File: config.mk
export PLATFORM = asap7
export DESIGN_NAME = vga_window_addr_gen_flat
export DESIGN_NICKNAME = d
export VERILOG_FILES = /design/src/rtl/vga_window_addr_gen_if.sv /design/src/rtl/vga_window_addr_gen.sv /design/src/flat_wrapper.sv
export SDC_FILE = /design/constraint.sdc
export NUM_CORES = 1
export LEC_CHECK = 0
export ABC_CLOCK_PERIOD_IN_PS = 1680
export BUFFER_PORTS_ARGS = -buffer_cell BUFx2_ASAP7_75t_R
export CORE_UTILIZATION = 50
export CORNER = TC
export CTS_CLUSTER_DIAMETER = 30
export DETAILED_ROUTE_END_ITERATION = 10
export PLACE_DENSITY = 0.72
export SLEW_MARGIN = 10
export SYNTH_ARGS = -nofsm -noshare
export SYNTH_HDL_FRONTEND = slang
export SYNTH_SLANG_ARGS = --single-unit
File: constraint.sdc
# times in ps, capacitances in fF
create_clock -name clk -period 1680 [get_ports clk]
set_input_delay 336 -clock clk [delete_from_list [all_inputs] [get_ports clk]]
set_output_delay 336 -clock clk [all_outputs]
set_load 2 [all_outputs]
File: src/rtl/vga_window_addr_gen_if.sv
// Raster-counter and address bus between the VGA timing generator, the
// window address generator and the video memory read port.
interface vga_window_addr_gen_if #(
  parameter int CNT_W  = 10,
  parameter int ADDR_W = 32,
  parameter int SEL_W  = 1
);
  logic [CNT_W-1:0]  hcnt;
  logic [CNT_W-1:0]  vcnt;
  logic [SEL_W-1:0]  image_select;
  logic [ADDR_W-1:0] video_address;
  logic              in_window;
  logic              frame_start;
  logic [SEL_W-1:0]  active_slot;

  modport master (
    output hcnt, vcnt, image_select,
    input  video_address, in_window, frame_start, active_slot
  );

  modport slave (
    input  hcnt, vcnt, image_select,
    output video_address, in_window, frame_start, active_slot
  );
endinterface

File: src/rtl/vga_window_addr_gen.sv
// Maps raster counters to a framebuffer address inside one of NUM_IMAGES
// stacked image slots; the row base is accumulated per line, no multiply per pixel.
module vga_window_addr_gen #(
  parameter int              CNT_W      = 10,
  parameter int              ADDR_W     = 32,
  parameter int              XPOS       = 150,
  parameter int              YPOS       = 80,
  parameter int              IMG_W      = 256,
  parameter int              IMG_H      = 256,
  parameter int              NUM_IMAGES = 2,
  parameter int              SEL_W      = 1,
  parameter logic [ADDR_W-1:0] IMG_STRIDE = 'h10000,
  parameter logic [ADDR_W-1:0] BLACK_ADDR = 'hFFFF
) (
  input  logic                  clk,
  input  logic                  rst,
  vga_window_addr_gen_if.slave  bus
);
  // Counter comparisons are done one bit wider so XPOS+IMG_W may reach 2**CNT_W.
  localparam int CW1 = CNT_W + 1;
  localparam int SW1 = SEL_W + 1;
  localparam logic [CW1-1:0]    X0       = CW1'(XPOS);
  localparam logic [CW1-1:0]    X1       = CW1'(XPOS + IMG_W);
  localparam logic [CW1-1:0]    Y0       = CW1'(YPOS);
  localparam logic [CW1-1:0]    Y1       = CW1'(YPOS + IMG_H);
  localparam logic [CNT_W-1:0]  X0_CNT   = CNT_W'(XPOS);
  localparam logic [SW1-1:0]    NUM_SLOT = SW1'(NUM_IMAGES);
  localparam logic [ADDR_W-1:0] ROW_STEP = ADDR_W'(IMG_W);

  logic [CNT_W-1:0]  vcnt_q_reg;
  logic [ADDR_W-1:0] row_base_reg, row_base_next;
  logic              base_ok_reg, base_ok_next;
  logic [SEL_W-1:0]  active_slot_reg, active_slot_next;
  logic [ADDR_W-1:0] video_address_reg, video_address_next;
  logic              in_window_reg;
  logic              frame_start_reg;

  logic              line_chg;
  logic              frame_evt;
  logic              win;
  logic [CW1-1:0]    h_ext;
  logic [CW1-1:0]    v_ext;

  always_comb begin
    h_ext     = {1'b0, bus.hcnt};
    v_ext     = {1'b0, bus.vcnt};
    line_chg  = (bus.vcnt != vcnt_q_reg);
    frame_evt = line_chg && (bus.vcnt == '0);

    active_slot_next = active_slot_reg;
    if (frame_evt && ({1'b0, bus.image_select} < NUM_SLOT))
      active_slot_next = bus.image_select;

    // The YPOS load uses the slot latched this same cycle, so YPOS=0 picks up the new slot.
    row_base_next = row_base_reg;
    base_ok_next  = base_ok_reg;
    if (line_chg) begin
      if (v_ext == Y0) begin
        row_base_next = ADDR_W'(active_slot_next) * IMG_STRIDE;
        base_ok_next  = 1'b1;
      end else if ((v_ext > Y0) && (v_ext < Y1)) begin
        row_base_next = row_base_reg + ROW_STEP;
      end
    end

    win = base_ok_next && (h_ext >= X0) && (h_ext < X1) && (v_ext >= Y0) && (v_ext < Y1);
    video_address_next = win ? row_base_next + ADDR_W'(bus.hcnt - X0_CNT) : BLACK_ADDR;
  end

  always_ff @(posedge clk or posedge rst) begin
    if (rst) begin
      vcnt_q_reg        <= '0;
      row_base_reg      <= '0;
      base_ok_reg       <= 1'b0;
      active_slot_reg   <= '0;
      video_address_reg <= BLACK_ADDR;
      in_window_reg     <= 1'b0;
      frame_start_reg   <= 1'b0;
    end else begin
      vcnt_q_reg        <= bus.vcnt;
      row_base_reg      <= row_base_next;
      base_ok_reg       <= base_ok_next;
      active_slot_reg   <= active_slot_next;
      video_address_reg <= video_address_next;
      in_window_reg     <= win;
      frame_start_reg   <= frame_evt;
    end
  end

  assign bus.video_address = video_address_reg;
  assign bus.in_window     = in_window_reg;
  assign bus.frame_start   = frame_start_reg;
  assign bus.active_slot   = active_slot_reg;
endmodule

File: src/flat_wrapper.sv
// flat-port wrapper written by rule: the top's interface ports become plain ports
module vga_window_addr_gen_flat 
#(
  parameter int              CNT_W      = 10,
  parameter int              ADDR_W     = 32,
  parameter int              XPOS       = 150,
  parameter int              YPOS       = 80,
  parameter int              IMG_W      = 256,
  parameter int              IMG_H      = 256,
  parameter int              NUM_IMAGES = 2,
  parameter int              SEL_W      = 1,
  parameter logic [ADDR_W-1:0] IMG_STRIDE = 'h10000,
  parameter logic [ADDR_W-1:0] BLACK_ADDR = 'hFFFF
)
  (clk, rst, bus_hcnt, bus_vcnt, bus_image_select, bus_video_address, bus_in_window, bus_frame_start, bus_active_slot);
  vga_window_addr_gen_if #(.CNT_W(CNT_W), .ADDR_W(ADDR_W), .SEL_W(SEL_W)) bus_i ();
  input  logic clk;
  input  logic rst;
  input wire logic [$bits(bus_i.hcnt)-1:0] bus_hcnt;
  input wire logic [$bits(bus_i.vcnt)-1:0] bus_vcnt;
  input wire logic [$bits(bus_i.image_select)-1:0] bus_image_select;
  output wire logic [$bits(bus_i.video_address)-1:0] bus_video_address;
  output wire logic [$bits(bus_i.in_window)-1:0] bus_in_window;
  output wire logic [$bits(bus_i.frame_start)-1:0] bus_frame_start;
  output wire logic [$bits(bus_i.active_slot)-1:0] bus_active_slot;
  assign bus_i.hcnt = bus_hcnt;
  assign bus_i.vcnt = bus_vcnt;
  assign bus_i.image_select = bus_image_select;
  assign bus_video_address = bus_i.video_address;
  assign bus_in_window = bus_i.in_window;
  assign bus_frame_start = bus_i.frame_start;
  assign bus_active_slot = bus_i.active_slot;
  vga_window_addr_gen #(.CNT_W(CNT_W), .ADDR_W(ADDR_W), .XPOS(XPOS), .YPOS(YPOS), .IMG_W(IMG_W), .IMG_H(IMG_H), .NUM_IMAGES(NUM_IMAGES), .SEL_W(SEL_W), .IMG_STRIDE(IMG_STRIDE), .BLACK_ADDR(BLACK_ADDR)) u_core (.clk(clk), .rst(rst), .bus(bus_i));
endmodule
## Yosys cells after proc, flatten, opt, wreduce, memory -nomap -nowiden

Cells that the tools add are included.

- Register bits after elaboration: 78
- Bits of input ports: 23
- Output and inout bits: 35
- Word-level logic and storage cells: 31

- $add $sub $neg: 3
- Order comparisons: 5
- Equality and inequality tests: 2
- Multiplexer cells: 7
- Reductions and logical operators: 7

Operators by type and width:

| kind | count |
|---|---|
| 32-bit 2-to-1 mux | 4 |
| 32-bit adder | 1 |
| 32-bit by 9-bit adder with 32-bit output, second input constant | 1 |
| 10-bit by 9-bit < comparator with 1-bit output, second input constant | 2 |
| 10-bit by 8-bit subtractor with 11-bit output, second input constant | 1 |
| 10-bit by 7-bit equality test with 1-bit output, second input constant | 1 |
| 10-bit by 7-bit >= comparator with 1-bit output, second input constant | 1 |
| 10-bit by 8-bit >= comparator with 1-bit output, second input constant | 1 |
| 10-bit by 7-bit greater-than comparator with 1-bit output, second input constant | 1 |
| 10-bit zero test | 1 |
| 10-bit != test | 1 |
| 1-bit logical AND | 6 |
| 1-bit 2-to-1 mux | 3 |

## Logic depth before layout (Yosys ltp)

Gate-level depths: netlist of run 1.

- Depth in word-level cells: 8
- Gate-level depth with buffers: 17
- Gate-level depth less buffers: 14

## Worst setup path after synthesis of run 1

No wires, ideal clock.

- Kind: input-to-reg
- Start: input bus_vcnt[7]
- End: register u_core.video_address_reg[20], in the netlist u_core.bus.video_address[20]
- Setup time: 8.1 ps
- Arrival time: 819.2 ps
- Data required time: 1671.9 ps
- Path slack: 852.7 ps
- Stages on the path: 17
- Buffers on the path: 3
- Cells stage by stage: BUFx3 XNOR2x2 OR4x1 OR3x2 AND2x2 BUFx3 NOR2x1 AND2x2 FAx1 AO211x2 AO221x1 AOI221x1 OA211x2 BUFx2 AO21x1 XNOR2x2 AND2x2

- Elaborated cells between the ends (all ways): 20
- Those cells by class: 1 x add/sub; 3 x order compare; 2 x eq/ne; 7 x mux; 7 x reduce/logical

RTL lines:

| item | line | source |
|---|---|---|
| start: declaration | flat_wrapper.sv:20 | `input wire logic [$bits(bus_i.vcnt)-1:0] bus_vcnt;` |
| 10-bit by 7-bit greater-than comparator with 1-bit output / 10-bit by 9-bit < comparator with 1-bit output (equally long branches) | vga_window_addr_gen.sv:61 | `end else if ((v_ext > Y0) && (v_ext < Y1)) begin` |
| 1-bit logical AND | vga_window_addr_gen.sv:61 |  |
| 32-bit 2-to-1 mux | vga_window_addr_gen.sv:61 |  |
| 32-bit 2-to-1 mux | vga_window_addr_gen.sv:58 | `if (v_ext == Y0) begin` |
| 32-bit 2-to-1 mux (*) | vga_window_addr_gen.sv:57 | `if (line_chg) begin` |
| named net u_core.row_base_next[0] | vga_window_addr_gen.sv:31 | `logic [ADDR_W-1:0] row_base_reg, row_base_next;` |
| 32-bit adder (*) | vga_window_addr_gen.sv:67 | `video_address_next = win ? row_base_next + ADDR_W'(bus.hcnt - X0_CNT) : BLACK_ADDR;` |
| 32-bit 2-to-1 mux (*) | vga_window_addr_gen.sv:67 |  |
| named net u_core.video_address_next[20] | vga_window_addr_gen.sv:34 | `logic [ADDR_W-1:0] video_address_reg, video_address_next;` |
| end signal: assignment | vga_window_addr_gen.sv:84 | `video_address_reg <= video_address_next;` |
| end: declaration | vga_window_addr_gen.sv:34 |  |

Mark *: on every way through the listed nets, which the timed path passes. The rest lies on a longest branch.

## Final worst setup path of run 1

- Start: input bus_vcnt[7]
- End: register u_core.video_address_reg[26], in the netlist u_core.bus.video_address[26]

- Word-level cells in the longest chain between the ends: 8
- Elaborated cells between the ends (all ways): 20
- Those cells by class: 1 x add/sub; 3 x order compare; 2 x eq/ne; 7 x mux; 7 x reduce/logical

Ends and longest elaborated chain:

| item | line | source |
|---|---|---|
| 10-bit by 7-bit equality test with 1-bit output | vga_window_addr_gen.sv:58 |  |
| 1-bit 2-to-1 mux | vga_window_addr_gen.sv:58 |  |
| 1-bit 2-to-1 mux (*) | vga_window_addr_gen.sv:57 |  |
| named net u_core.base_ok_next | vga_window_addr_gen.sv:32 | `logic base_ok_reg, base_ok_next;` |
| 1-bit logical AND (*) (4 in a row) | vga_window_addr_gen.sv:66 | `win = base_ok_next && (h_ext >= X0) && (h_ext < X1) && (v_ext >= Y0) && (v_ext < Y1);` |
| 32-bit 2-to-1 mux (*) | vga_window_addr_gen.sv:67 |  |
| named net u_core.video_address_next[26] | vga_window_addr_gen.sv:34 |  |

Marks and branches as above.

==> flow_metrics.py, run 1 <==
metrics = {
    "cells_and_area": {
        "syn_to_final_growth_pct": 7.43,
        "drive_gt1_share_pct": 33.5,
        "final_area_um2": 119,
        "regArea_um2": 29.6,
        "diodes": 0,
        "nFillCells": 1236,
        "multiInputGateArea_um2": 73.3,
        "final_cells": 1056,
        "nets": 968,
    },
    "timing": {
        "fin_crit_sh_pct": 52.2,
        "max_freq_ghz": 1.14,
        "fin_skew_ps": 5.07,
        "period_needed_ps": 878,
        "final-max-slew-violation-count": 0,
        "tns_ps": 0,
        "rsz0062_at_grt": "no",
        "slew_headroom_pct": 21.8,
        "setup_violations": 0,
        "worst_pin_slew_ps": 250,
        "fin_ws_ps": 802,
        "hold_viol_final": 0,
    },
    "pwr": {
        "p_clk_share_pct": 16.8,
        "p_comb_share_pct": 55.8,
        "switchingPower_w": 0.0000962,
        "power_frac_seq_pct": 27.4,
        "intPower_w": 0.000125,
        "p_total_w": 0.000221,
        "peakVddDrop_mv": 0.627,
        "p_per_area_nw_per_um2": 1860,
        "p_sw_share_pct": 43.5,
        "leakage_nw": 90.7,
    },
    "hold_path": {
        "hold_path_class": "flop to flop",
        "whs_endpoint": "u_core.base_ok_reg",
        "min_path_cells": 1,
        "min_from": "u_core.base_ok_reg",
    },
    "floorplanning": {
        "die_y_um": 16.9,
        "die_x_um": 16.9,
        "dieArea_um2": 285,
        "rows": 54,
        "ioPinCount": 58,
        "start_util_pct": 51.2,
        "coreArea_um2": 217,
    },
    "route": {
        "drt_pass1_iterations": 4,
        "wirelength_um": 2340,
        "drc": 0,
        "via_count": 8366,
        "wl_per_cell_um": 2.22,
        "dr_wl_m4_um": 282,
        "drt-initial-drc-count": 264,
        "antenna_left": 0,
        "m3WireLength_um": 1130,
        "via_per_inst": 7.92,
        "wirelength_m2_um": 894,
    },
    "cts": {
        "cts_made_buffers": 9,
        "cts_repair_resize_count": 0,
        "clock-sinks": 78,
        "cts_max_path_buffers": 2,
        "htree_levels": 3,
        "cts_hold_buf": 0,
        "clkLatencyLatePin_ps": 66,
        "cts.reportedPaths.clkPinSlew_ps": 24,
        "cts_setup_buffers": 0,
        "cts-root-buf": "BUFx4",
        "cts_tree": "built",
    },
    "worst_setup_path": {
        "r2r-start": "u_core.vcnt_q_reg[4]",
        "criticalPathCategory": "input port to flop",
        "endpoint_kind": "flop",
        "required_ps": 1739,
        "cpPeakStageDelay_ps": 130,
        "cp_data_arrival_time_ps": 936,
        "crit_fanout": 44,
        "crit_family": "simple AND/OR/NAND/NOR gates",
        "r2r_slack_ps": 1053,
        "worst-r2r-cell-count": 14,
        "worstSetupStartpointType": "input port",
        "critPathBufInv": 2,
        "r2r_end": "u_core.bus.video_address[26]",
        "path_cells": "BUFx2 -> OR3x1 -> OR4x1 -> AO31x2 -> NAND2x1 -> NAND2x1 -> INVx1 -> OA211x2 -> OR3x1",
        "cp_slowest_cell": "INVx1",
    },
    "logic_synthesis": {
        "syn_area_um2": 111,
        "syn_area_per_cell_um2": 0.130,
        "yosysWarnings": 1,
        "ys_ff_latch": 78,
        "syn_inst": 850,
        "async_reset_ff_share_pct": 100,
        "synth_cell_types": 51,
        "synthFlopType": "DFFASRHQNx1",
        "synth_seq_area_share_pct": 26.7,
    },
    "place": {
        "hpwl_um": 1790,
        "placed_cells": 1041,
        "routabilityCongestion": 0.598,
        "detailed_place.area_um2": 117,
        "port_buffers": 57,
        "dp_slack_ps": 736,
    },
    "outcome": {
        "status": "complete, no violations",
    },
    "global_routing": {
        "grt_max_degree": 59,
        "track_usage_pct": 10.1,
        "grt_pass1_wl_um": 3770,
        "grt_overflow": 0,
        "first_global_vias": 7362,
    },
    "job": {
        "max_cap_viol_count": 0,
    },
}
power by group through the flow:
stage	logic [W]	clock network, W	registers [W]
2_1_floorplan	0.000116	0	0.0000573
3_3_place_gp	0.000122	0	0.0000616
3_5_place_dp	0.000123	0	0.0000614
4_1_cts	0.000123	0.0000379	0.0000602
5_1_grt	0.000129	0.0000395	0.0000609
6_report	0.000124	0.0000372	0.0000605
worst reg2reg max path, stage by stage (launching register included):
cell and delay (ps):
DFFASRHQNx1 66, XNOR2x2 40, OR4x1 48, OR3x2 86, AND2x2 68, NOR2x1 33
AND2x2 29, FAx1 25, AO211x2 32, AO221x1 39, AOI22x1 24, OA21x2 29
AO21x1 29, AND5x1 44, OR3x1 19
layout by cell type, fill, tap and decap left out, types with 21 or more instances in the layout:
cell / netlist / layout
DFFASRHQNx1: 78 / 78
NAND2x1: 56 / 56
OR3x1: 34 / 34
INVx1: 81 / 80
OA211x2: 27 / 27
AND2x2: 50 / 50
TIEHIx1: 1 / 78
XNOR2x2: 62 / 62
AOI21x1: 21 / 21
OA21x2: 31 / 31
AND4x1: 23 / 23
OR4x1: 25 / 25
BUFx2: 39 / 58
AO21x1: 48 / 48
NOR2x1: 38 / 38
AND3x1: 29 / 29
synthesized netlist by cell type (8+ instances only):
cell type	instances	share of area, %
INVx1	81	3.2
DFFASRHQNx1	78	27
XNOR2x2	62	9.0
NAND2x1	56	4.4
AND2x2	50	3.9
AO21x1	48	3.8
BUFx2	39	2.6
NOR2x1	38	3.0
OR3x1	34	2.7
OA21x2	31	2.9
AND3x1	29	2.3
OA211x2	27	2.8
OR4x1	25	2.3
AND4x1	23	2.1
AOI21x1	21	2.2
AND5x1	19	2.0
XOR2x2	19	2.7
OR2x2	18	1.4
AO221x1	16	2.1
OR5x1	16	1.7
OAI21x1	14	1.5
NAND3x1	12	1.7
AOI211x1	10	1.6
AOI22x1	9	1.2
BUFx3	9	0.71
AO32x1	8	0.84
kinds of logic after synthesis:
family | after synthesis | share of synthesized area [%]
flip-flops | 78 | 26.7
AO/OA/AOI/OAI | 216 | 24.4
other | 1 | 0.0395
AND/OR/NAND/NOR | 336 | 29.6
XOR/XNOR | 81 | 11.7
buffers and inverters | 135 | 7.18
adder cells (fa/ha/maj) | 3 | 0.421
worst max-delay path by stage:
stage | start | end | slack (ps) | cells after the start
after detailed placement | bus_vcnt[7] | u_core.bus.video_address[26] | 736 | 9
after global placement | bus_vcnt[7] | u_core.bus.video_address[30] | 744 | 10
after global routing | bus_vcnt[7] | u_core.bus.video_address[26] | 780 | 9
after CTS | bus_vcnt[7] | u_core.bus.video_address[26] | 807 | 9
final | bus_vcnt[7] | u_core.bus.video_address[26] | 802 | 9
after floorplan | bus_vcnt[7] | u_core.bus.video_address[20] | 853 | 17
final cells by class:
cell class	instances	share of cell area, %
tap	108	2.64
inverter	82	3.04
multi-input combinational	636	61.5
tie	78	2.86
clock buffer	13	1.32
clock inverter	2	0.135
timing repair buffer	59	3.64
sequential	78	24.8
metrics by stage:
step           util [%]  hold WS (ps)
6_report           55.0          55.8
3_3_place_gp       54.2          55.3
4_1_cts            55.0          56.4
3_5_place_dp       54.2          55.7
5_1_grt            55.0          56.7
2_1_floorplan         -          52.9
routing by layer:
| metal | part of all wire, % | GRT usage [%] | vias up |
|---|---|---|---|
| M2 | 38 | 25.5 | 4621 |
| M6 | 0 | 0 | 0 |
| M7 | 0 | 0 | - |
| M3 | 48 | 19.7 | 531 |
| M1 | - | - | 3170 |
| M5 | 1.5 | 1.66 | 0 |
| M4 | 12 | 2.68 | 44 |
(Power assumes the default switching activity.)
==> run 2: changes to the inputs <==
--- a/config.mk
+++ b/config.mk
@@ -5,7 +5,7 @@
 export SDC_FILE = /design/constraint.sdc
 export NUM_CORES = 1
 export LEC_CHECK = 0
-export ABC_CLOCK_PERIOD_IN_PS = 1680
+export ABC_CLOCK_PERIOD_IN_PS = 860
 export BUFFER_PORTS_ARGS = -buffer_cell BUFx2_ASAP7_75t_R
 export CORE_UTILIZATION = 50
 export CORNER = TC
==> constraint.sdc (replaced) <==
# times in ps, capacitances in fF
create_clock -name clk -period 860 [get_ports clk]
set_input_delay 172 -clock clk [delete_from_list [all_inputs] [get_ports clk]]
set_output_delay 172 -clock clk [all_outputs]
set_load 2 [all_outputs]
==> flow_metrics.py, run 2 (synthesis results as in run 1) <==
metrics = {
    "outcome": {
        "status": "complete, no violations",
    },
    "place": {
        "routabilityCongestion": 0.603,
        "port_buffers": 57,
        "hpwl_um": 1830,
    },
    "job": {
        "max_cap_viol_count": 0,
    },
    "worst_setup_path": {
        "worstSetupStartpointType": "input port",
        "path_cells": "BUFx2 -> OR4x1 -> NOR2x1 -> AND2x2 -> AND2x2 -> NOR2x1 -> AND2x2 -> FAx1 -> AO211x2 -> AO221x1 -> AOI221x1 -> OA211x2 -> NAND3x1 -> AND4x1 -> OR2x2",
        "endpoint_kind": "flop",
        "crit_family": "simple AND/OR/NAND/NOR gates",
        "criticalPathCategory": "input port to flop",
        "cp.depth": 15,
        "required_ps": 907,
        "cp_data_arrival_time_ps": 725,
        "worst-r2r-cell-count": 11,
        "cp_common_cell": "AND2x2",
        "cp_slowest_cell": "AND2x2",
        "cpPeakStageDelay_ps": 62,
        "critPathBufInv": 1,
        "crit_fanout": 27,
        "r2r_slack_ps": 263,
    },
    "cts": {
        "cts-root-buf": "BUFx4",
        "cts_hold_buf": 0,
        "cts_setup_buffers": 0,
        "cts.reportedPaths.clkPinSlew_ps": 25,
        "cts_tree": "built",
        "clock-sinks": 78,
        "htree_levels": 3,
        "cts_repair_resize_count": 0,
        "cts_made_buffers": 9,
        "clkLatencyLatePin_ps": 67,
        "cts_max_path_buffers": 2,
    },
    "route": {
        "wirelength_um": 2380,
        "wl_per_cell_um": 2.24,
        "drt_pass1_iterations": 4,
        "via_per_inst": 7.94,
        "via_count": 8435,
        "drt-initial-drc-count": 240,
        "drc": 0,
        "antenna_left": 0,
    },
    "timing": {
        "fin_crit_sh_pct": 78.9,
        "hold_viol_final": 0,
        "hold_ws_ps": 54.8,
        "fin_skew_ps": 5.65,
        "worst_pin_slew_ps": 240,
        "rsz0062_at_grt": "no",
        "max_freq_ghz": 1.47,
        "setup_violations": 0,
        "slew_headroom_pct": 25.0,
        "tns_ps": 0,
        "final-max-slew-violation-count": 0,
        "period_needed_ps": 678,
    },
    "global_routing": {
        "grt_overflow": 0,
        "track_usage_pct": 10.1,
        "grt_pass1_wl_um": 3760,
        "grt_max_degree": 50,
        "first_global_vias": 7400,
    },
    "floorplanning": {
        "dieArea_um2": 285,
        "rows": 54,
        "coreArea_um2": 217,
        "start_util_pct": 51.2,
        "die_x_um": 16.9,
        "ioPinCount": 58,
        "die_y_um": 16.9,
    },
    "pwr": {
        "p_per_area_nw_per_um2": 3630,
        "p_total_w": 0.000434,
        "peakVddDrop_mv": 1.17,
        "leakage_nw": 91.9,
    },
    "cells_and_area": {
        "nFillCells": 1194,
        "final_cell_mix": "INVx1, DFFASRHQNx1, TIEHIx1",
        "syn_to_final_growth_pct": 7.97,
        "final_common_cell": "INVx1",
        "drive_gt1_share_pct": 34.0,
        "diodes": 0,
        "nets": 974,
    },
    "hold_path": {
        "hold_path_class": "flop to flop",
        "min_path_cells": 1,
    },
}
[run 2: metrics by stage]
step	utilization [%]	setup slack, ps	std cells	area [µm²]
CTS	55.3	188	1063	120
floorplan	-	197	927	114
finish	55.3	182	1063	120
global route	55.3	169	1063	120
detailed placement	54.4	120	1047	118
global placement	54.4	127	1047	118
[run 2: report_power, final]
group	internal (W)	switching [W]	leakage (nW)
Sequential	0.0000994	0.0000189	13.8
Combinational	0.000110	0.000131	75.8
Clock	0.0000337	0.0000408	2.24
[run 2: layout make-up]
cell class / count / area, µm² / area share, %
timing repair buffer: 65 / 4.86 / 4.06
tie: 78 / 3.41 / 2.85
multi-input combinational: 636 / 73.3 / 61.2
tap: 108 / 3.15 / 2.63
clock buffer: 12 / 1.47 / 1.23
inverter: 82 / 3.62 / 3.02
clock inverter: 4 / 0.335 / 0.280
sequential: 78 / 29.6 / 24.7
[run 2: worst reg2reg max path, stage delays in order, from the launching register on]
cell	delay, ps
DFFASRHQNx1	108
OR5x2	84
NOR2x2	30
NAND2x2	22
OR5x1	88
OR4x1	62
AO21x1	31
AO22x2	30
OR3x1	38
OA211x2	39
OA211x2	37
AO21x2	25
[run 2: worst paths after layout]
kind | end | from
max | u_core.bus.video_address[28] | bus_vcnt[9]
min | u_core.base_ok_reg | u_core.base_ok_reg
max reg2reg | u_core.bus.video_address[30] | u_core.row_base_reg[8]
min reg2reg | u_core.base_ok_reg | u_core.base_ok_reg
max in group asynchronous | u_core.bus.video_address[1] | rst
min in group asynchronous | u_core.bus.in_window | rst
[run 2: routing by layer]
metal	wire length [µm]	track usage, %
M2	919	25.3
M3	1150	19.9
M4	282	2.62
M5	30	1.53
M6	1	0
M7	0	0
